This design was run with a modified .lib file in place of the original IHP SG13G2 PDK's. Gate delays, capacitances and power were changed (see the excerpt below), so these are not the results of the original IHP SG13G2. The PDK's .lef, .gds and wire RC files are unchanged.

## src/rtl/pmc_dc_init_pkg.sv

```systemverilog
// Shared types and constants for the PMC digital-config bus initiator.
package pmc_dc_init_pkg;

  typedef enum logic [2:0] {
    ST_IDLE   = 3'd0,
    ST_WR_REQ = 3'd1,
    ST_WR_RSP = 3'd2,
    ST_RD_REQ = 3'd3,
    ST_RD_RSP = 3'd4,
    ST_FINISH = 3'd5
  } pmc_dc_init_state_t;

  localparam logic [3:0] PMC_DC_INIT_BE_ALL = 4'hF;

  // Attempts can reach 8 with the largest retry setting; the 3-bit report saturates.
  function automatic logic [2:0] sat_attempts(input logic [3:0] cnt);
    logic [2:0] res;
    if (cnt > 4'd7) begin
      res = 3'd7;
    end else begin
      res = cnt[2:0];
    end
    return res;
  endfunction

endpackage

```

## src/rtl/pmc_dc_pkg.sv

```systemverilog
// Register map of the PMC digital-config slave, shared with every initiator
// that programs it.
package pmc_dc_pkg;

  localparam logic [31:0] PMC_DC_REG_0 = 32'h0000_0000;

endpackage

```

## src/rtl/pmc_dc_init_if.sv

```systemverilog
// Ibex-style data bus: one request/grant channel plus a response channel.
interface ibex_data_bus;

  logic        req;
  logic        gnt;
  logic        rvalid;
  logic        we;
  logic        err;
  logic [3:0]  be;
  logic [31:0] addr;
  logic [31:0] wdata;
  logic [31:0] rdata;

  modport master (
    output req, we, be, addr, wdata,
    input  gnt, rvalid, rdata, err
  );

  modport slave (
    input  req, we, be, addr, wdata,
    output gnt, rvalid, rdata, err
  );

endinterface

```

## src/rtl/pmc_dc_init_timer.sv

```systemverilog
// Clearable saturating 16-bit down-counter; expired is high while the count is zero.
module pmc_dc_init_timer (
  input  logic        clk,
  input  logic        rst_n,
  input  logic        load,
  input  logic        en,
  input  logic [15:0] load_val,
  output logic        expired
);

  logic [15:0] cnt_r;

  // Reload on request, otherwise count down and stick at zero.
  always_ff @(posedge clk or negedge rst_n) begin
    if (!rst_n) begin
      cnt_r <= 16'd0;
    end else if (load) begin
      cnt_r <= load_val;
    end else if (en && (cnt_r != 16'd0)) begin
      cnt_r <= cnt_r - 16'd1;
    end else begin
      cnt_r <= cnt_r;
    end
  end

  assign expired = (cnt_r == 16'd0);

endmodule

```

## src/rtl/pmc_dc_init.sv

```systemverilog
// Boot-time initiator: writes the PMC digital-config word, reads it back,
// retries on mismatch or bus error and reports pass/fail.
module pmc_dc_init
  import pmc_dc_init_pkg::*;
  import pmc_dc_pkg::*;
#(
  parameter logic [31:0] BASE_ADDR      = PMC_DC_REG_0,
  parameter int unsigned MAX_RETRIES    = 3,
  parameter int unsigned TIMEOUT_CYCLES = 255
) (
  input  logic               clk,
  input  logic               rst_n,
  ibex_data_bus.master       data_bus,
  input  logic               start,
  input  logic [31:0]        cfg_wdata,
  output logic               busy,
  output logic               done,
  output logic               fail,
  output logic [31:0]        readback,
  output logic [2:0]         attempts
);

  localparam logic [2:0]  S_IDLE       = ST_IDLE;
  localparam logic [2:0]  S_WR_REQ     = ST_WR_REQ;
  localparam logic [2:0]  S_WR_RSP     = ST_WR_RSP;
  localparam logic [2:0]  S_RD_REQ     = ST_RD_REQ;
  localparam logic [2:0]  S_RD_RSP     = ST_RD_RSP;
  localparam logic [2:0]  S_FINISH     = ST_FINISH;
  localparam logic [3:0]  LAST_ATTEMPT = 4'(MAX_RETRIES + 1);
  // Loaded on state entry so the counter hits zero in the TIMEOUT_CYCLES-th cycle.
  localparam logic [15:0] TMO_LOAD     = 16'(TIMEOUT_CYCLES - 1);

  logic [2:0]  state_r, state_nxt_s;
  logic [3:0]  attempt_cnt_r;
  logic [31:0] word_r;
  logic        req_r, we_r, busy_r, done_r, fail_r;
  logic [3:0]  be_r;
  logic [31:0] addr_r, readback_r;
  logic [2:0]  attempts_r;
  logic        fail_s, retry_s, bad_s, accept_s, issue_s, active_s;
  logic        tmo_load_s, tmo_expired_s;

  pmc_dc_init_timer u_timer (
    .clk      (clk),
    .rst_n    (rst_n),
    .load     (tmo_load_s),
    .en       (active_s),
    .load_val (TMO_LOAD),
    .expired  (tmo_expired_s)
  );

  // Next-state decode; gnt/rvalid take priority over an expiring timeout.
  always_comb begin
    state_nxt_s = state_r;
    fail_s      = 1'b0;
    retry_s     = 1'b0;
    bad_s       = 1'b0;
    case (state_r)
      S_IDLE: begin
        if (start) state_nxt_s = S_WR_REQ;
        else       state_nxt_s = S_IDLE;
      end
      S_WR_REQ, S_RD_REQ: begin
        if (data_bus.gnt) begin
          state_nxt_s = (state_r == S_WR_REQ) ? S_WR_RSP : S_RD_RSP;
        end else if (tmo_expired_s) begin
          state_nxt_s = S_FINISH;
          fail_s      = 1'b1;
        end else begin
          state_nxt_s = state_r;
        end
      end
      S_WR_RSP: begin
        if (data_bus.rvalid) begin
          if (data_bus.err) bad_s = 1'b1;
          else              state_nxt_s = S_RD_REQ;
        end else if (tmo_expired_s) begin
          state_nxt_s = S_FINISH;
          fail_s      = 1'b1;
        end else begin
          state_nxt_s = S_WR_RSP;
        end
      end
      S_RD_RSP: begin
        if (data_bus.rvalid) begin
          if (!data_bus.err && (data_bus.rdata == word_r)) state_nxt_s = S_FINISH;
          else                                              bad_s = 1'b1;
        end else if (tmo_expired_s) begin
          state_nxt_s = S_FINISH;
          fail_s      = 1'b1;
        end else begin
          state_nxt_s = S_RD_RSP;
        end
      end
      S_FINISH: state_nxt_s = S_IDLE;
      default:  state_nxt_s = S_IDLE;
    endcase
    if (bad_s) begin
      if (attempt_cnt_r < LAST_ATTEMPT) begin
        state_nxt_s = S_WR_REQ;
        retry_s     = 1'b1;
      end else begin
        state_nxt_s = S_FINISH;
        fail_s      = 1'b1;
      end
    end else begin
      retry_s = 1'b0;
    end
  end

  assign accept_s   = (state_r == S_IDLE) && start;
  assign issue_s    = (state_nxt_s == S_WR_REQ) || (state_nxt_s == S_RD_REQ);
  assign active_s   = (state_r == S_WR_REQ) || (state_r == S_WR_RSP) ||
                      (state_r == S_RD_REQ) || (state_r == S_RD_RSP);
  assign tmo_load_s = (state_nxt_s != state_r);

  // Sequencer state, attempt counter and latched config word.
  always_ff @(posedge clk or negedge rst_n) begin
    if (!rst_n) begin
      state_r       <= S_IDLE;
      attempt_cnt_r <= 4'd0;
      word_r        <= 32'h0000_0000;
    end else begin
      state_r <= state_nxt_s;
      if (accept_s) begin
        attempt_cnt_r <= 4'd1;
        word_r        <= cfg_wdata;
      end else if (retry_s) begin
        attempt_cnt_r <= attempt_cnt_r + 4'd1;
      end
    end
  end

  // Bus request signals, registered from the upcoming state.
  always_ff @(posedge clk or negedge rst_n) begin
    if (!rst_n) begin
      req_r  <= 1'b0;
      we_r   <= 1'b0;
      be_r   <= 4'h0;
      addr_r <= 32'h0000_0000;
    end else begin
      req_r <= issue_s;
      we_r  <= (state_nxt_s == S_WR_REQ);
      be_r  <= issue_s ? PMC_DC_INIT_BE_ALL : 4'h0;
      if (issue_s) addr_r <= BASE_ADDR;
    end
  end

  // Status outputs and read-back capture.
  always_ff @(posedge clk or negedge rst_n) begin
    if (!rst_n) begin
      busy_r     <= 1'b0;
      done_r     <= 1'b0;
      fail_r     <= 1'b0;
      readback_r <= 32'h0000_0000;
      attempts_r <= 3'd0;
    end else begin
      busy_r <= (state_nxt_s != S_IDLE) && (state_nxt_s != S_FINISH);
      done_r <= (state_nxt_s == S_FINISH);
      fail_r <= (state_nxt_s == S_FINISH) && fail_s;
      if ((state_r == S_RD_RSP) && data_bus.rvalid) readback_r <= data_bus.rdata;
      if (state_nxt_s == S_FINISH) attempts_r <= sat_attempts(attempt_cnt_r);
    end
  end

  assign data_bus.req   = req_r;
  assign data_bus.we    = we_r;
  assign data_bus.be    = be_r;
  assign data_bus.addr  = addr_r;
  assign data_bus.wdata = word_r;
  assign busy           = busy_r;
  assign done           = done_r;
  assign fail           = fail_r;
  assign readback       = readback_r;
  assign attempts       = attempts_r;

endmodule

```

## src/flat_wrapper.sv

```systemverilog
// flat-port wrapper written by rule: the top's interface ports become plain ports
module pmc_dc_init_flat import pmc_dc_init_pkg::*; import pmc_dc_pkg::*;
#(
  parameter logic [31:0] BASE_ADDR      = PMC_DC_REG_0,
  parameter int unsigned MAX_RETRIES    = 3,
  parameter int unsigned TIMEOUT_CYCLES = 255
)
  (clk, rst_n, start, cfg_wdata, busy, done, fail, readback, attempts, data_bus_req, data_bus_we, data_bus_be, data_bus_addr, data_bus_wdata, data_bus_gnt, data_bus_rvalid, data_bus_rdata, data_bus_err);
  ibex_data_bus data_bus_i ();
  input  logic clk;
  input  logic rst_n;
  input  logic start;
  input  logic [31:0] cfg_wdata;
  output logic busy;
  output logic done;
  output logic fail;
  output logic [31:0] readback;
  output logic [2:0] attempts;
  output wire logic [$bits(data_bus_i.req)-1:0] data_bus_req;
  output wire logic [$bits(data_bus_i.we)-1:0] data_bus_we;
  output wire logic [$bits(data_bus_i.be)-1:0] data_bus_be;
  output wire logic [$bits(data_bus_i.addr)-1:0] data_bus_addr;
  output wire logic [$bits(data_bus_i.wdata)-1:0] data_bus_wdata;
  input wire logic [$bits(data_bus_i.gnt)-1:0] data_bus_gnt;
  input wire logic [$bits(data_bus_i.rvalid)-1:0] data_bus_rvalid;
  input wire logic [$bits(data_bus_i.rdata)-1:0] data_bus_rdata;
  input wire logic [$bits(data_bus_i.err)-1:0] data_bus_err;
  assign data_bus_req = data_bus_i.req;
  assign data_bus_we = data_bus_i.we;
  assign data_bus_be = data_bus_i.be;
  assign data_bus_addr = data_bus_i.addr;
  assign data_bus_wdata = data_bus_i.wdata;
  assign data_bus_i.gnt = data_bus_gnt;
  assign data_bus_i.rvalid = data_bus_rvalid;
  assign data_bus_i.rdata = data_bus_rdata;
  assign data_bus_i.err = data_bus_err;
  pmc_dc_init #(.BASE_ADDR(BASE_ADDR), .MAX_RETRIES(MAX_RETRIES), .TIMEOUT_CYCLES(TIMEOUT_CYCLES)) u_core (.clk(clk), .rst_n(rst_n), .data_bus(data_bus_i), .start(start), .cfg_wdata(cfg_wdata), .busy(busy), .done(done), .fail(fail), .readback(readback), .attempts(attempts));
endmodule
```

## config.mk

```make
export PLATFORM = ihp-sg13g2
export DESIGN_NAME = pmc_dc_init_flat
export DESIGN_NICKNAME = d
export VERILOG_FILES = /design/src/rtl/pmc_dc_init_pkg.sv /design/src/rtl/pmc_dc_pkg.sv /design/src/rtl/pmc_dc_init_if.sv /design/src/rtl/pmc_dc_init_timer.sv /design/src/rtl/pmc_dc_init.sv /design/src/flat_wrapper.sv
export SDC_FILE = /design/constraint.sdc
export NUM_CORES = 1
export LEC_CHECK = 0
export BUFFER_PORTS_ARGS = -buffer_cell sg13g2_buf_2
export CAP_MARGIN = 20
export CORE_AREA = 22 22 171 174
export DETAILED_ROUTE_END_ITERATION = 16
export DIE_AREA = 0 0 193 196
export LIB_FILES = /design/modified/sg13g2_stdcell_typ_1p20V_25C.lib
export PLACE_DENSITY = 0.68
export SLEW_MARGIN = 15
export SYNTH_ARGS = -nofsm -noshare
export SYNTH_HDL_FRONTEND = slang
export SYNTH_HIERARCHICAL = 1
export SYNTH_SLANG_ARGS = --single-unit
```

## constraint.sdc

```tcl
create_clock -name clk -period 3.6 [get_ports clk]
set_input_delay 0.36 -clock clk [delete_from_list [all_inputs] [get_ports clk]]
set_output_delay 0.36 -clock clk [all_outputs]
set_load 0.02 [all_outputs]
```

## ihp-sg13g2_excerpts/config.mk

```make
# Excerpt of ihp-sg13g2/config.mk
# The design's config.mk overrides what is set with ?=.
export DONT_USE_CELLS += \
sg13g2_lgcp_1 \
sg13g2_sighold \
sg13g2_slgcp_1 \
sg13g2_dfrbp_2
export IO_PLACER_V ?= Metal2
export IO_PLACER_H ?= Metal3
export MIN_ROUTING_LAYER    ?= Metal2
export MAX_ROUTING_LAYER    ?= Metal5
```

## ihp-sg13g2_excerpts/tech.lef

```lef
# Excerpt of ihp-sg13g2/lef/sg13g2_tech.lef
LAYER Metal2
  TYPE ROUTING ;
  DIRECTION VERTICAL ;
  PITCH 0.48 ;
  WIDTH 0.20 ;
END Metal2
LAYER Metal3
  TYPE ROUTING ;
  DIRECTION HORIZONTAL ;
  PITCH 0.42 ;
  WIDTH 0.20 ;
END Metal3
LAYER Metal4
  TYPE ROUTING ;
  DIRECTION VERTICAL ;
  PITCH 0.48 ;
  WIDTH 0.20 ;
END Metal4
LAYER Metal5
  TYPE ROUTING ;
  DIRECTION HORIZONTAL ;
  PITCH 0.42 ;
  WIDTH 0.20 ;
END Metal5
# Excerpt of ihp-sg13g2/lef/sg13g2_stdcell.lef
SITE CoreSite
  CLASS CORE ;
  SIZE 0.48 BY 3.78 ;
END CoreSite
```

## ihp-sg13g2_excerpts/setRC.tcl

```tcl
# Excerpt of ihp-sg13g2/setRC.tcl
# Resistance in kohm and capacitance in pF, per um of wire. Final timing uses extracted values instead.
set_layer_rc -layer Metal2 -resistance 2.53519E-03 -capacitance 1.69121E-04
set_layer_rc -layer Metal3 -resistance 1.54329E-03 -capacitance 1.82832E-04
set_layer_rc -layer Metal4 -resistance 6.31424E-04 -capacitance 1.66454E-04
set_layer_rc -layer Metal5 -resistance 6.84051E-04 -capacitance 8.57431E-05
set_wire_rc -signal -resistance 2.07259E-03 -capacitance 1.73072E-04
set_wire_rc -clock -resistance 2.48603E-03 -capacitance 1.44812E-04
```

## ihp-sg13g2_excerpts/modified/cells.lib

```liberty
/* modified .lib (not the original values) */
/* An excerpt, not the whole library; the values are the modified ones that the flow read. Cells:
   for some kinds of gate, the type with the most instances after synthesis of the first run. It
   also covers part of the worst setup path after synthesis of the first run. Some of that path's
   arcs have their delay table, with only the index points near the path's slews and loads. Where
   several tables fit an arc's edges, the slowest sets its delay; tables that set no delay on this
   path are left out. The other tables are samples, cut to their first index points. Everything else
   is left out. */
/* /design/modified/sg13g2_stdcell_typ_1p20V_25C.lib (modified) */
library (sg13g2_stdcell_typ_1p20V_25C) {
  delay_model : table_lookup;
  capacitive_load_unit (1,pf);
  leakage_power_unit : "1pW";
  time_unit : "1ns";
  voltage_unit : "1V";
  nom_voltage : 1.2;
  power_lut_template (POWER_7x7ds1) {
    variable_1 : input_transition_time;
    variable_2 : total_output_net_capacitance;
  }
  lu_table_template (TIMING_DELAY_7x7ds1) {
    variable_1 : input_net_transition;
    variable_2 : total_output_net_capacitance;
  }
  power_lut_template (passive_POWER_7x1ds1) {
    variable_1 : input_transition_time;
  }
  cell (sg13g2_a21oi_1) {
    area : 9.072;
    cell_leakage_power : 234.678;
    pin (Y) {
      direction : "output";
      function : "!((A1*A2)+B1)";
    }
    pin (A1) {
      direction : "input";
      capacitance : 0.00440032;
    }
    pin (A2) {
      direction : "input";
      capacitance : 0.00445226;
    }
    pin (B1) {
      direction : "input";
      capacitance : 0.0042023;
    }
  }
  cell (sg13g2_a22oi_1) {
    area : 10.8486;
    pin (Y) {
      direction : "output";
      function : "!((A1*A2)+(B1*B2))";
      timing () {
        related_pin : "B2";
        timing_sense : negative_unate;
        timing_type : combinational;
        when : "(A1 * !A2)";
        cell_rise (TIMING_DELAY_7x7ds1) {
          index_1 ("0.0186, 0.0966");
          index_2 ("0.001, 0.0234");
          values ( \
            "0.0645174, 0.239305", \
            "0.101268, 0.285982" \
          );
        }
      }
    }
    pin (A1) {
      direction : "input";
      capacitance : 0.00453127;
    }
    pin (A2) {
      direction : "input";
      capacitance : 0.00451971;
    }
    pin (B1) {
      direction : "input";
      capacitance : 0.00443529;
    }
    pin (B2) {
      direction : "input";
      capacitance : 0.00440247;
    }
  }
  cell (sg13g2_and2_1) {
    area : 9.072;
    cell_leakage_power : 279.348;
    pin (X) {
      direction : "output";
      function : "(A*B)";
    }
    pin (A) {
      direction : "input";
      capacitance : 0.00340703;
    }
    pin (B) {
      direction : "input";
      capacitance : 0.0033984;
    }
  }
  cell (sg13g2_and4_1) {
    area : 14.5152;
    pin (X) {
      direction : "output";
      function : "(A*B*C*D)";
      timing () {
        related_pin : "C";
        timing_sense : positive_unate;
        timing_type : combinational;
        cell_rise (TIMING_DELAY_7x7ds1) {
          index_1 ("0.0186, 0.0966, 0.174");
          index_2 ("0.001, 0.0234, 0.039");
          values ( \
            "0.12618, 0.20357, 0.245531", \
            "0.152506, 0.230165, 0.272423", \
            "0.172572, 0.251298, 0.293671" \
          );
        }
      }
    }
    pin (A) {
      direction : "input";
      capacitance : 0.00317549;
    }
    pin (B) {
      direction : "input";
      capacitance : 0.00334436;
    }
    pin (C) {
      direction : "input";
      capacitance : 0.00333819;
    }
    pin (D) {
      direction : "input";
      capacitance : 0.00334886;
    }
  }
  cell (sg13g2_buf_1) {
    area : 7.2576;
    cell_leakage_power : 210.705;
    pin (X) {
      direction : "output";
      function : "A";
    }
    pin (A) {
      direction : "input";
      capacitance : 0.00301031;
    }
  }
  cell (sg13g2_buf_8) {
    area : 23.5872;
    pin (X) {
      direction : "output";
      function : "A";
      timing () {
        related_pin : "A";
        timing_sense : positive_unate;
        timing_type : combinational;
        cell_rise (TIMING_DELAY_7x7ds1) {
          index_1 ("0.0186, 0.0966");
          index_2 ("0.001, 0.1872, 0.312");
          values ( \
            "0.0720728, 0.166037, 0.222626", \
            "0.120845, 0.216327, 0.272723" \
          );
        }
      }
    }
    pin (A) {
      direction : "input";
      capacitance : 0.0113925;
    }
  }
  cell (sg13g2_dfrbpq_1) {
    area : 48.9888;
    cell_leakage_power : 862.772;
    pin (Q) {
      direction : "output";
      function : "IQ";
      timing () {
        related_pin : "CLK";
        timing_sense : non_unate;
        timing_type : rising_edge;
        cell_fall (TIMING_DELAY_7x7ds1) {
          index_1 ("0.0186, 0.0966");
          index_2 ("0.001, 0.0234, 0.039, 0.0648");
          values ( \
            "0.172799, 0.234212, 0.272979, 0.336962", \
            "0.214921, 0.276475, 0.315395, 0.379345" \
          );
        }
      }
    }
    pin (CLK) {
      direction : "input";
      capacitance : 0.00307434;
      internal_power () {
        rise_power (passive_POWER_7x1ds1) {
          index_1 ("0.0186, 0.0966, 0.174");
          values ( \
            "0.0114887, 0.0110869, 0.0111144" \
          );
        }
      }
    }
    pin (D) {
      direction : "input";
      capacitance : 0.00157578;
    }
    pin (RESET_B) {
      direction : "input";
      capacitance : 0.00564619;
    }
    ff (IQ,IQN) {
      clear : "RESET_B'";
      clocked_on : "CLK";
      next_state : "D";
    }
  }
  cell (sg13g2_inv_1) {
    area : 5.4432;
    cell_leakage_power : 128.527;
    pin (Y) {
      direction : "output";
      function : "!(A)";
      timing () {
        related_pin : "A";
        timing_sense : negative_unate;
        timing_type : combinational;
        cell_rise (TIMING_DELAY_7x7ds1) {
          index_1 ("0.0186, 0.0966, 0.174");
          index_2 ("0.001, 0.0234, 0.039");
          values ( \
            "0.0324922, 0.134137, 0.202456", \
            "0.0629368, 0.201259, 0.2723", \
            "0.0781457, 0.254427, 0.333754" \
          );
        }
      }
    }
    pin (A) {
      direction : "input";
      capacitance : 0.00389973;
    }
  }
  cell (sg13g2_mux2_1) {
    area : 18.144;
    cell_leakage_power : 423.703;
    pin (X) {
      direction : "output";
      function : "(!S*A0)+(S*A1)";
      timing () {
        related_pin : "S";
        timing_sense : negative_unate;
        timing_type : combinational;
        when : "(A0 * !A1)";
        cell_fall (TIMING_DELAY_7x7ds1) {
          index_1 ("0.0186, 0.0966");
          index_2 ("0.001, 0.0234, 0.039");
          values ( \
            "0.174645, 0.257902, 0.303422", \
            "0.21671, 0.299876, 0.34555" \
          );
        }
      }
      internal_power () {
        related_pin : "S";
        rise_power (POWER_7x7ds1) {
          index_1 ("0.0186, 0.0966");
          index_2 ("0.001, 0.0234, 0.039");
          values ( \
            "0.00599067, 0.00624186, 0.00626001", \
            "0.00593038, 0.00616884, 0.00620739" \
          );
        }
      }
    }
    pin (A0) {
      direction : "input";
      capacitance : 0.00272494;
    }
    pin (A1) {
      direction : "input";
      capacitance : 0.00282692;
    }
    pin (S) {
      direction : "input";
      capacitance : 0.0049493;
    }
  }
  cell (sg13g2_nand2_1) {
    area : 7.2576;
    cell_leakage_power : 107.244;
    pin (Y) {
      direction : "output";
      function : "!(A*B)";
    }
    pin (A) {
      direction : "input";
      capacitance : 0.00383829;
    }
    pin (B) {
      direction : "input";
      capacitance : 0.0039609;
    }
  }
  cell (sg13g2_nand4_1) {
    area : 10.8864;
    pin (Y) {
      direction : "output";
      function : "!(A*B*C*D)";
      timing () {
        related_pin : "D";
        timing_sense : negative_unate;
        timing_type : combinational;
        cell_fall (TIMING_DELAY_7x7ds1) {
          index_1 ("0.0966, 0.174, 0.3294");
          index_2 ("0.001, 0.0234");
          values ( \
            "0.178422, 0.475575", \
            "0.20746, 0.514035", \
            "0.250084, 0.580585" \
          );
        }
      }
    }
    pin (A) {
      direction : "input";
      capacitance : 0.00381847;
    }
    pin (B) {
      direction : "input";
      capacitance : 0.00400375;
    }
    pin (C) {
      direction : "input";
      capacitance : 0.00402866;
    }
    pin (D) {
      direction : "input";
      capacitance : 0.00398912;
    }
  }
  cell (sg13g2_nor2_1) {
    area : 7.2576;
    cell_leakage_power : 129.361;
    pin (Y) {
      direction : "output";
      function : "!(A+B)";
    }
    pin (A) {
      direction : "input";
      capacitance : 0.0040137;
    }
    pin (B) {
      direction : "input";
      capacitance : 0.00385316;
    }
  }
  cell (sg13g2_nor2b_1) {
    area : 9.072;
    pin (Y) {
      direction : "output";
      function : "!(A+!B_N)";
      timing () {
        related_pin : "B_N";
        timing_sense : positive_unate;
        timing_type : combinational;
        cell_rise (TIMING_DELAY_7x7ds1) {
          index_1 ("0.174, 0.3294");
          index_2 ("0.001, 0.0234");
          values ( \
            "0.149847, 0.305297", \
            "0.186039, 0.342428" \
          );
        }
      }
    }
    pin (A) {
      direction : "input";
      capacitance : 0.00385899;
    }
    pin (B_N) {
      direction : "input";
      capacitance : 0.00299103;
    }
  }
  cell (sg13g2_o21ai_1) {
    area : 9.072;
    cell_leakage_power : 219.087;
    pin (Y) {
      direction : "output";
      function : "!((A1+A2)*B1)";
      timing () {
        related_pin : "A1";
        timing_sense : negative_unate;
        timing_type : combinational;
        cell_rise (TIMING_DELAY_7x7ds1) {
          index_1 ("0.0186, 0.0966");
          index_2 ("0.001, 0.0234");
          values ( \
            "0.0688467, 0.230336", \
            "0.0982087, 0.263713" \
          );
        }
      }
    }
    pin (A1) {
      direction : "input";
      capacitance : 0.0047876;
    }
    pin (A2) {
      direction : "input";
      capacitance : 0.00474365;
    }
    pin (B1) {
      direction : "input";
      capacitance : 0.00455767;
    }
  }
  cell (sg13g2_or2_1) {
    area : 9.072;
    cell_leakage_power : 152.81;
    pin (X) {
      direction : "output";
      function : "(A+B)";
      timing () {
        related_pin : "A";
        timing_sense : positive_unate;
        timing_type : combinational;
        cell_rise (TIMING_DELAY_7x7ds1) {
          index_1 ("0.0186, 0.0966");
          index_2 ("0.001, 0.0234");
          values ( \
            "0.0648217, 0.140692", \
            "0.10756, 0.184032" \
          );
        }
      }
    }
    pin (A) {
      direction : "input";
      capacitance : 0.00306125;
    }
    pin (B) {
      direction : "input";
      capacitance : 0.00284843;
    }
  }
  cell (sg13g2_tiehi) {
    area : 7.2576;
    cell_leakage_power : 66.776;
    pin (L_HI) {
      direction : "output";
      function : "1";
    }
  }
  cell (sg13g2_xor2_1) {
    area : 14.5152;
    cell_leakage_power : 351.152;
    pin (X) {
      direction : "output";
      function : "(A^B)";
      timing () {
        related_pin : "A";
        timing_sense : non_unate;
        timing_type : combinational;
        cell_rise (TIMING_DELAY_7x7ds1) {
          index_1 ("0.0186, 0.0966");
          index_2 ("0.001, 0.0234, 0.039");
          values ( \
            "0.101596, 0.329854, 0.486187", \
            "0.151098, 0.387117, 0.543959" \
          );
        }
      }
      internal_power () {
        related_pin : "B";
        rise_power (POWER_7x7ds1) {
          index_1 ("0.0186, 0.0966");
          index_2 ("0.001, 0.0234, 0.039");
          values ( \
            "0.00423028, 0.00398102, 0.00385216", \
            "0.00381543, 0.00378238, 0.00369912" \
          );
        }
      }
    }
    pin (A) {
      direction : "input";
      capacitance : 0.00540055;
    }
    pin (B) {
      direction : "input";
      capacitance : 0.00482747;
    }
  }
}
```

# results with the modified .lib
# == Cells and area after synthesis of the first run, for the excerpt's cell types ==
# synth_cells_by_type
cell,n,area_um2
dfrbpq_1,95,4653.9
mux2_1,74,1342.7
buf_1,48,348.4
xor2_1,32,464.5
nor2_1,25,181.4
inv_1,17,92.5
o21ai_1,15,136.1
nand2_1,15,108.9
a21oi_1,14,127.0
nand4_1,12,130.6
a22oi_1,9,97.6
nor2b_1,7,63.5
and2_1,4,36.3
or2_1,4,36.3
and4_1,2,29.0
buf_8,1,23.6
tiehi,1,7.3
other types (20),64,814.7
total,439,8694.3

# == Worst setup path after synthesis of the first run, arc by arc ==
# OpenSTA, ideal clock, no wires.
# synth_path_start
kind,register -> register
launch_clk_at_ns,0.0000
# synth_arcs
cell,pins,edge_in_out,input_slew_ns,output_load_pF,cell_delay_ns,out_arrival_ns
dfrbpq_1,CLK to Q,rise to fall,0.0000,0.0257,0.2298,0.2298
nor4_2,A to Y,fall to rise,0.0957,0.0199,0.2952,0.5250
nand4_1,D to Y,rise to fall,0.2700,0.0193,0.4967,1.0216
nor2_1,A to Y,fall to rise,0.4223,0.0158,0.2751,1.2968
nor2b_1,B_N to Y,rise to rise,0.2276,0.0130,0.2461,1.5429
nand3_1,C to Y,rise to fall,0.1488,0.0078,0.2276,1.7705
nand4_1,C to Y,fall to rise,0.1648,0.0034,0.1485,1.9190
and4_1,C to X,rise to rise,0.1107,0.0116,0.1930,2.1119
buf_8,A to X,rise to rise,0.0673,0.0254,0.1150,2.2269
mux2_1,S to X,rise to fall,0.0365,0.0039,0.1950,2.4219
nand2b_1,B to Y,fall to rise,0.0491,0.0180,0.1481,2.5700
buf_1,A to X,rise to rise,0.1482,0.0422,0.2788,2.8487
buf_1,A to X,rise to rise,0.2321,0.0439,0.3094,3.1581
a21oi_1,B1 to Y,rise to fall,0.2415,0.0043,0.1045,3.2626
a22oi_1,B2 to Y,fall to rise,0.0953,0.0016,0.1053,3.3679
# synth_capture
t_arrival_ns,3.3679
required_ns,3.4437
setup_slack_ns,0.0758

# results with the modified .lib
==> results of run 1 <==
worst paths after layout:
path	from	end	cells after the start
min in group asynchronous	rst_n	u_core/u_timer/cnt_r[12]	1
hold reg to reg	u_core/attempt_cnt_r[2]	u_core/attempt_cnt_r[2]	2
setup reg to reg	u_core/u_timer/cnt_r[7]	u_core/u_timer/cnt_r[1]	15
hold / removal	cfg_wdata[31]	u_core/data_bus.wdata[31]	2
max in group asynchronous	rst_n	u_core/readback[13]	4
setup / recovery	u_core/u_timer/cnt_r[7]	u_core/u_timer/cnt_r[1]	15
layout by cell type (no fill, tap or decap), types with 3 or more instances in the layout:
cell,instances
buf_2,146
dfrbpq_1,95
mux2_1,74
buf_1,43
tielo,41
xor2_1,32
nor2_1,25
inv_1,17
buf_16,16
o21ai_1,15
nand2_1,15
a21oi_1,14
nand4_1,12
nor4_2,11
nand3_1,10
a22oi_1,9
nor3_1,9
nor2b_1,7
tiehi,7
nand2b_1,5
or2_1,4
and2_1,4
nand3b_1,4
a21o_1,3
and3_1,3
cells in the mapped netlist:
library cell  number  area (um2)
nor4_2            11         240
or3_1              2        25.4
buf_1             48         348
nand4_1           12         131
or4_2              1        16.3
tiehi              1        7.26
nor4_1             2        21.8
nand2b_1           5        45.4
nand2_1           15         109
nor3_2             2        32.7
a21oi_2            1        14.5
a22oi_1            9        97.6
inv_2              1        7.26
nand3_1           10        90.7
inv_1             17        92.5
nand2_2            2        21.8
o21ai_1           15         136
nor2b_1            7        63.5
tielo              1        7.26
buf_4              1        14.5
a21oi_1           14         127
or2_1              4        36.3
a221oi_1           1        14.5
dfrbpq_1          95        4650
buf_8              1        23.6
buf_2              2        18.1
nor2_1            25         181
and4_1             2        29.0
or2_2              2        21.8
xnor2_1            1        14.5
and3_1             3        38.1
nor3_1             9        81.6
xor2_1            32         464
and2_1             4        36.3
a21o_1             3        38.1
nand3b_1           4        50.8
mux2_1            74        1340
where the power goes:
group	switching, mW	internal, mW	total (mW)
Combinational	0.929	0.487	1.42
Sequential	0.274	2.20	2.47
Clock	0.357	0.412	0.770
Total	1.56	3.10	4.66
flip-flops by register name, indices dropped and copies added, names as in the netlist:
name and flops:
u_core/attempt_cnt_r 4, u_core/attempts 3, u_core/busy 1, u_core/data_bus.be 1, u_core/data_bus.wdata 32, u_core/data_bus.we 1, u_core/done 1, u_core/fail 1
u_core/readback 32, u_core/state_r 3, u_core/u_timer/cnt_r 16
layout make-up:
| cell class | count | area [um2] |
|---|---|---|
| Fill cell | 1279 | 11500 |
| Inverter | 18 | 99.8 |
| Sequential cell | 95 | 4650 |
| Clock buffer | 18 | 758 |
| Tie cell | 48 | 348 |
| Timing Repair Buffer | 188 | 1630 |
| Multi-Input combinational cell | 272 | 3520 |
through the flow:
step,cell area (um2),power (mW),hold slack [ns]
CTS,11000,4.70,0.120
global placement,10300,3.89,0.349
global route,11000,4.89,0.115
finish,11000,4.66,0.149
floorplan,9030,3.39,0.323
detailed placement,10300,3.92,0.354
cells by family (layout without fill, tap and decap cells):
group,after synthesis,after routing,share of synthesized area (%)
simple gates,122,122,14.6
flops,95,95,53.5
mux,74,74,15.4
buf+inv,70,224,5.80
compound gates,43,43,4.92
xor+xnor,33,33,5.51
other cells,2,48,0.167
per-layer routing:
| layer | global-route usage [%] | share of wire (%) |
|---|---|---|
| Metal2 | 18.4 | 56 |
| Metal4 | 0.470 | 2.2 |
| Metal3 | 9.95 | 41 |
| Metal5 | 0 | 0 |
==> flow_summary.yaml, run 1 <==
timing:
  relSlewSlack_pct: 74.7
  max_clock_freq_mhz: 304
  worst_pin_slew_ns: 0.633
  period_share_pct: 91.3
  clock_skew_ns: 0.00792
  final-hold-violation-count: 0
  drv_fanout: 1
  rsz0062_at_grt: "false"
  setup_viol: 0
  finalMaxSlewViolations: 0
  min_period_ns: 3.29
  fin_tns_setup_ns: 0
  setup_slack_ns: 0.315
grt:
  grt_first_pass_wirelength_um: 28900
  grt_overflow_total: 0
  grt_max_degree: 17
  grt_pass1_vias: 3902
  grt_util_all_layers_pct: 6.96
  antenna_found_initial: 0
synth:
  yosysSeqAreaShare_pct: 53.5
  syn_area_um2: 8690
  ys_types: 37
  yosysWarningCount: 5
  synthCells: 439
  synth.ff_latch_count: 95
  syn_area_per_cell_um2: 19.8
routing:
  firstDrtPassIters: 4
  wl_metal4_um: 433
  ant_nets: 0
  wl_metal3_um: 8100
  post_drt_wl_per_cell_um: 30.6
  metal2Wirelength_um: 11000
  drtIter0Drc: 165
  vias: 3654
  wirelength_um: 19500
  viasPerCell: 5.72
  drc_errors: 0
floorplan:
  rows: 40
  io_pins: 178
  die_area_um2: 37800
  die_x_um: 193
  n_tap_cell: 0
  die_h_um: 196
  start_util_pct: 38.6
  core-area_um2: 22500
run_status:
  status: "finished, violations left"
  violations: "fanout limit"
cells_and_area:
  fin_util_pct: 48.9
  synthToLayoutAreaGrowth_pct: 26.6
  drive_gt1_share_pct: 28.6
  nets: 710
  final_cells: 639
  antenna_cells: 0
setup_path:
  path_common_cell: "buf_1"
  critPathTopFamily: "simple AND/OR/NAND/NOR gates"
  reg2reg_setup_slack_ns: 0.31
  crit_chain: "nor4_2 > nand4_1 > nor2_1 > buf_1 > mux2_1 > nand3_1 > nand4_1 > and4_1 > mux2_1 > nand2b_1 > buf_1 > buf_1 > buf_1 > nand2_1 > a21oi_1"
  crit_buf_inv: 4
  critPathSlowestCell: "nand4_1"
  max_stage_delay_ns: 0.31
  cp.arrival_ns: 3.59
  worstSetupEndpointType: "flop"
  start_kind: "flop"
  criticalPathCategory: "flop to flop"
  cp_max_fo: 7
  required_ns: 3.90
clock_network:
  clk_latency_ns: 0.45
  cts_buffers: 17
  cts_setup_buffers: 0
  cts_resized: 0
  clkSinkCount: 95
  clock_path_buffers: 2
  path_clk_slew_ns: 0.04
  htree_levels: 4
  tritoncts: "built"
  cts_hold_buf: 0
  cts-root-buf: "buf_8"
flow_run:
  maxCapViolCount: 0
hold_path:
  holdCritPathClass: "primary input to flop"
power_and_ir_drop:
  p_leak_nw: 1000
  worst_ir_drop_vdd_v: 0.00462
  power_density_nw_per_um2: 423
placed_design:
  globalplace.congestion: 0.560
  hpwlAfterDp_um: 16200
  pre_cts_ws_ns: 0.354
  io_buffers: 145
  placed_cells: 621
(Power assumes the default switching activity.)
==> run 2, diff against run 1 <==
--- a/config.mk
+++ b/config.mk
@@ -7,11 +7,11 @@
 export LEC_CHECK = 0
 export BUFFER_PORTS_ARGS = -buffer_cell sg13g2_buf_2
 export CAP_MARGIN = 20
-export CORE_AREA = 22 22 171 174
+export CORE_AREA = 22 22 153 156
 export DETAILED_ROUTE_END_ITERATION = 16
-export DIE_AREA = 0 0 193 196
+export DIE_AREA = 0 0 175 178
 export LIB_FILES = /design/modified/sg13g2_stdcell_typ_1p20V_25C.lib
-export PLACE_DENSITY = 0.68
+export PLACE_DENSITY = 0.81
 export SLEW_MARGIN = 15
 export SYNTH_ARGS = -nofsm -noshare
 export SYNTH_HDL_FRONTEND = slang
==> constraint.sdc (replaced) <==
create_clock -name clk -period 3.25 [get_ports clk]
set_input_delay 0.325 -clock clk [delete_from_list [all_inputs] [get_ports clk]]
set_output_delay 0.325 -clock clk [all_outputs]
set_load 0.02 [all_outputs]
# results with the modified .lib
==> run 2 against run 1 <==
Compared with the run above: the run still ends with fanout limit unresolved; critical path depth up 7; via count up 9.3%; sequential share of layout area up 0.19 points; core utilization up 15 points; critical path type unchanged; combinational power up 16%; wire length up 3.0%; final cell count up 5.6%; non-clock buffer count up 23; critical endpoint unchanged; clock skew about the same; clock power down 22%; design area down 0.36%.
==> flow_summary.yaml, run 2 (synthesis gave the netlist of run 1 again) <==
run_status:
  status: "finished, violations left"
  violations: "fanout limit"
clock_network:
  htree_levels: 4
  clk_latency_ns: 0.52
  path_clk_slew_ns: 0.06
  cts-root-buf: "buf_4"
  tritoncts: "built"
  cts_hold_buf: 0
  clkSinkCount: 95
  cts_buffers: 17
  clock_path_buffers: 2
timing:
  rsz0062_at_grt: "true"
  final-hold-violation-count: 0
  fin_tns_setup_ns: 0
  relSlewSlack_pct: 79.9
  min_period_ns: 3.10
  max_clock_freq_mhz: 322
  hold_ws_ns: 0.0471
  drv_fanout: 1
  setup_slack_ns: 0.149
  worst_pin_slew_ns: 0.504
  clock_skew_ns: 0.00816
  setup_viol: 0
  finalMaxSlewViolations: 0
  period_share_pct: 95.4
cells_and_area:
  drive_gt1_share_pct: 28.9
  synthToLayoutAreaGrowth_pct: 26.2
  final_cells: 675
  fin_area_um2: 11000
  nets: 733
  antenna_cells: 0
  layout_common_cells: "buf_2, dfrbpq_1, buf_1, mux2_1, tielo"
  fin_util_pct: 63.5
  final_common_cell: "buf_2"
power_and_ir_drop:
  total_power_mw: 4.98
  worst_ir_drop_vdd_v: 0.00404
  power_density_nw_per_um2: 454
  p_leak_nw: 628
routing:
  viasPerCell: 5.91
  drtIter0Drc: 251
  ant_nets: 0
  firstDrtPassIters: 4
  vias: 3992
  post_drt_wl_per_cell_um: 29.8
  drc_errors: 0
  wirelength_um: 20100
grt:
  grt-busiest-layer: "Metal2"
  grt_max_degree: 17
  grtUsagemetal2_pct: 23.2
  metal3_usage_pct: 12.1
  grt_util_all_layers_pct: 8.52
  use_metal4_pct: 0.238
  grt_overflow_total: 0
  grt_first_pass_wirelength_um: 29200
  antenna_found_initial: 0
  grt_pass1_vias: 3973
floorplan:
  start_util_pct: 50.3
  core-area_um2: 17300
  n_tap_cell: 0
  die_h_um: 178
  rows: 35
  die_x_um: 175
  io_pins: 178
  die_area_um2: 31200
setup_path:
  required_ns: 3.61
  start_kind: "flop"
  criticalPathCategory: "flop to flop"
  crit_chain: "nor4_2 > nand4_1 > buf_1 > buf_1 > buf_1 > buf_1 > buf_1 > buf_1 > buf_1 > buf_1 > buf_1 > buf_1 > buf_1 > buf_1 > buf_1 > buf_1 > buf_1 > buf_1 > buf_1 > buf_1 > nor3_2 > a21oi_1"
  worstSetupEndpointType: "flop"
  critPathSlowestCell: "nand4_1"
  cp_max_fo: 5
  max_stage_delay_ns: 0.34
  path_common_cell: "buf_1"
  cp.arrival_ns: 3.47
placed_design:
  globalplace.congestion: 0.583
  io_buffers: 145
  placed_area_um2: 10300
  pre_cts_ws_ns: 0.0715
  hpwlAfterDp_um: 16200
  placed_cells: 623
hold_path:
  holdCritPathClass: "primary input to flop"
flow_run:
  maxCapViolCount: 0
[run 2: cell count changes in the layout (fill, tap and decap cells not counted), moves of 3 or more]
cell    delta
buf_8     +16
buf_16    -16
buf_2      +3
buf_1     +31
[run 2: cell type report]
type	instances	area (um2)
Multi-Input combinational cell	272	3540
Clock buffer	31	495
Tie cell	48	348
Timing Repair Buffer	211	1820
Inverter	18	102
Fill cell	846	6300
Sequential cell	95	4660
[run 2: where the power goes]
part           internal (mW)  switching, mW
Clock                  0.259          0.341
Combinational          0.571           1.08
Sequential              2.43          0.300
[run 2: path summary, 6_finish.rpt]
path | slack (ns) | endpoint | startpoint | cells after the start
setup / recovery | 0.15 | u_core/u_timer/cnt_r[1] | u_core/u_timer/cnt_r[9] | 22
hold / removal | 0.05 | u_core/data_bus.wdata[10] | cfg_wdata[10] | 2
setup reg to reg | 0.15 | u_core/u_timer/cnt_r[1] | u_core/u_timer/cnt_r[9] | 22
hold reg to reg | 0.38 | u_core/attempt_cnt_r[3] | u_core/attempt_cnt_r[3] | 1
max in group asynchronous | 2.08 | u_core/data_bus.wdata[31] | rst_n | 4
min in group asynchronous | 0.13 | u_core/data_bus.wdata[26] | rst_n | 1
[run 2: worst max-delay path, delay by kind of cell (launching register included)]
family          cells  cell delay, ns
buf+inv            18            1.80
flops               1            0.24
simple gates        3            0.81
compound gates      1            0.11
[run 2: repair_timing]
| action | 4_1_cts | 5_1_grt |
|---|---|---|
| setup endpoints to repair | 0 | 8 |
| setup buffers | 0 | 22 |
| resized for setup | 0 | 4 |
[run 2: metal layers]
| metal | routed length (um) | vias to the layer above |
|---|---|---|
| Metal2 | 11200 | 1910 |
| Metal5 | 0 | - |
| Metal4 | 633 | 0 |
| Metal3 | 8290 | 95 |
| Metal1 | - | 1987 |
==> run 3, diff against run 2 <==
--- a/config.mk
+++ b/config.mk
@@ -7,13 +7,12 @@
 export LEC_CHECK = 0
 export BUFFER_PORTS_ARGS = -buffer_cell sg13g2_buf_2
 export CAP_MARGIN = 20
-export CORE_AREA = 22 22 153 156
+export CORE_AREA = 22 22 151 154
 export DETAILED_ROUTE_END_ITERATION = 16
-export DIE_AREA = 0 0 175 178
+export DIE_AREA = 0 0 173 176
 export LIB_FILES = /design/modified/sg13g2_stdcell_typ_1p20V_25C.lib
 export PLACE_DENSITY = 0.81
 export SLEW_MARGIN = 15
 export SYNTH_ARGS = -nofsm -noshare
 export SYNTH_HDL_FRONTEND = slang
-export SYNTH_HIERARCHICAL = 1
 export SYNTH_SLANG_ARGS = --single-unit
# results with the modified .lib
==> run 3 against run 2 <==
Compared with the run above: the flow still finishes with violations (fanout limit); clock-buffer cell count down 13; fmax up 7.7%; die area down 2.3%; synthesized cell count down 6.4%; register-to-register slack better by 0.22 ns; final cell count down 12%; clock skew up 0.0059 ns; critical path depth down 14; worst hold slack about the same; sequential share of layout area up 3.0 points; largest cell class unchanged.
==> flow_summary.yaml, run 3 <==
setup_path:
  critPathSlowestCell: "a221oi_1"
  criticalPathCategory: "flop to flop"
  critPathTopFamily: "simple AND/OR/NAND/NOR gates"
  r2r_start: "u_core.data_bus.wdata[2]"
  worstSetupEndpointType: "flop"
  max_stage_delay_ns: 0.48
  crit_buf_inv: 1
  worstReg2RegEnd: "u_core.u_timer.cnt_r[3]"
  required_ns: 3.61
  cp.arrival_ns: 3.24
  reg2reg_setup_slack_ns: 0.37
  start_kind: "flop"
  crit_chain: "xnor2_1 > nand4_1 > nor4_2 > nand3_1 > a221oi_1 > or2_1 > buf_1 > a21oi_1"
  rr_worst_depth: 8
  cp_max_fo: 6
hold_path:
  worst_hold_startpoint: "cfg_wdata[0]"
  whs_path_depth: 2
  holdCritPathClass: "primary input to flop"
  worstHoldEndpoint: "u_core.data_bus.wdata[0]"
synth:
  ys_types: 33
  yosysWarningCount: 1
  syn_area_per_cell_um2: 20.3
  synth_top_cells_by_area: "dfrbpq_1, mux2_1, xnor2_1, buf_1, nor3_1"
  synth.ff_latch_count: 95
  synth_top_area_share_pct: 55.9
  syn_area_um2: 8330
  synthTopCellsByCount: "dfrbpq_1, mux2_1, buf_1, xnor2_1, nor3_1"
  synthCells: 411
  synth_largest_area_cell: "dfrbpq_1"
  synth_ff_type: "dfrbpq_1"
  yosysSeqAreaShare_pct: 55.9
  yosysMostFrequentCell: "dfrbpq_1"
clock_network:
  clk_latency_ns: 0.52
  cts_setup_buffers: 0
  cts-root-buf: "buf_4"
  clkSinkCount: 95
  clock_path_buffers: 2
  path_clk_slew_ns: 0.05
  cts_resized: 0
  cts_buffers: 17
  htree_levels: 4
  tritoncts: "built"
  cts_hold_buf: 0
floorplan:
  die_h_um: 176
  n_tap_cell: 0
  rows: 34
  die_area_um2: 30400
  core-area_um2: 16500
  die_x_um: 173
  start_util_pct: 50.4
  io_pins: 178
timing:
  min_period_ns: 2.88
  hold_ws_ns: 0.0469
  relSlewSlack_pct: 79.4
  period_share_pct: 88.6
  fin_tns_setup_ns: 0
  drv_fanout: 1
  setup_viol: 0
  final-hold-violation-count: 0
  rsz0062_at_grt: "false"
  finalMaxSlewViolations: 0
  max_clock_freq_mhz: 347
  clock_skew_ns: 0.0141
  worst_pin_slew_ns: 0.517
routing:
  wirelength_um: 18500
  vias: 3463
  ant_nets: 0
  firstDrtPassIters: 4
  post_drt_wl_per_cell_um: 31.1
  drtIter0Drc: 133
  drc_errors: 0
  viasPerCell: 5.83
cells_and_area:
  fill_cells: 811
  drive_gt1_share_pct: 29.0
  final_common_cell: "buf_2"
  layout_common_cells: "buf_2, dfrbpq_1, mux2_1"
  fin_area_um2: 10200
  synthToLayoutAreaGrowth_pct: 23.0
  antenna_cells: 0
  nets: 665
  final_cells: 594
grt:
  use_metal4_pct: 0
  grt-busiest-layer: "Metal2"
  metal3_usage_pct: 13.5
  grt_overflow_total: 0
  antenna_found_initial: 0
  grt_first_pass_wirelength_um: 26800
  grt_util_all_layers_pct: 7.96
  grt_max_degree: 17
  grtUsagemetal2_pct: 19.1
  grt_pass1_vias: 3694
power_and_ir_drop:
  total_power_mw: 4.36
  worst_ir_drop_vdd_v: 0.00346
  power_density_nw_per_um2: 426
  p_leak_nw: 620
placed_design:
  io_buffers: 145
  placed_area_um2: 9710
  globalplace.congestion: 0.627
  placed_cells: 568
  hpwlAfterDp_um: 15100
run_status:
  violations: "fanout limit"
  status: "finished, violations left"
flow_run:
  maxCapViolCount: 0
[run 3: routing by layer]
layer,wire length (um),vias to the layer above
Metal1,-,1782
Metal2,9720,1619
Metal3,8480,58
Metal4,252,4
Metal5,12,-
[run 3: kinds of logic (layout without fill, tap and decap cells)]
group,after synthesis,in the layout,share of synthesized area [%]
AO/OA/AOI/OAI,35,35,4.14
flip-flops,95,95,55.9
multiplexers,66,66,14.4
XOR/XNOR,42,42,7.32
other,1,32,0.0871
buffers and inverters,65,217,5.90
AND/OR/NAND/NOR,107,107,12.3
[run 3: layout make-up]
cell class                      count  area [um2]  share of cell area [%]
Multi-Input combinational cell    250        3180                    31.0
Tie cell                           32         232                    2.27
Sequential cell                    95        4650                    45.4
Inverter                           12        70.8                   0.691
Timing Repair Buffer              187        1710                    16.7
Clock buffer                       18         401                    3.91
[run 3: power breakdown]
part           internal (mW)  switching, mW
clock                  0.233          0.308
sequential              2.29          0.239
combinational          0.442          0.850
total                   2.97           1.40
[run 3: through the flow]
| stage | setup slack (ns) | utilization, % |
|---|---|---|
| after CTS | 0.454 | 61.2 |
| after global placement | 0.478 | 58.7 |
| after floorplan | 1.02 | - |
| after detailed placement | 0.366 | 58.7 |
| after global routing | 0.245 | 62.0 |
| final | 0.370 | 62.0 |
[run 3: worst max path at each step]
stage	start	slack, ns	to	cells after the start
floorplan	u_core.data_bus.wdata[2]	1.02	u_core.data_bus.we	9
global placement	data_bus_rdata[15]	0.48	u_core.u_timer.cnt_r[1]	9
detailed placement	data_bus_rdata[19]	0.37	u_core.u_timer.cnt_r[3]	9
CTS	u_core.data_bus.wdata[29]	0.45	u_core.u_timer.cnt_r[3]	8
global route	u_core.data_bus.wdata[4]	0.24	u_core.u_timer.cnt_r[3]	8
finish	u_core.data_bus.wdata[2]	0.37	u_core.u_timer.cnt_r[3]	8
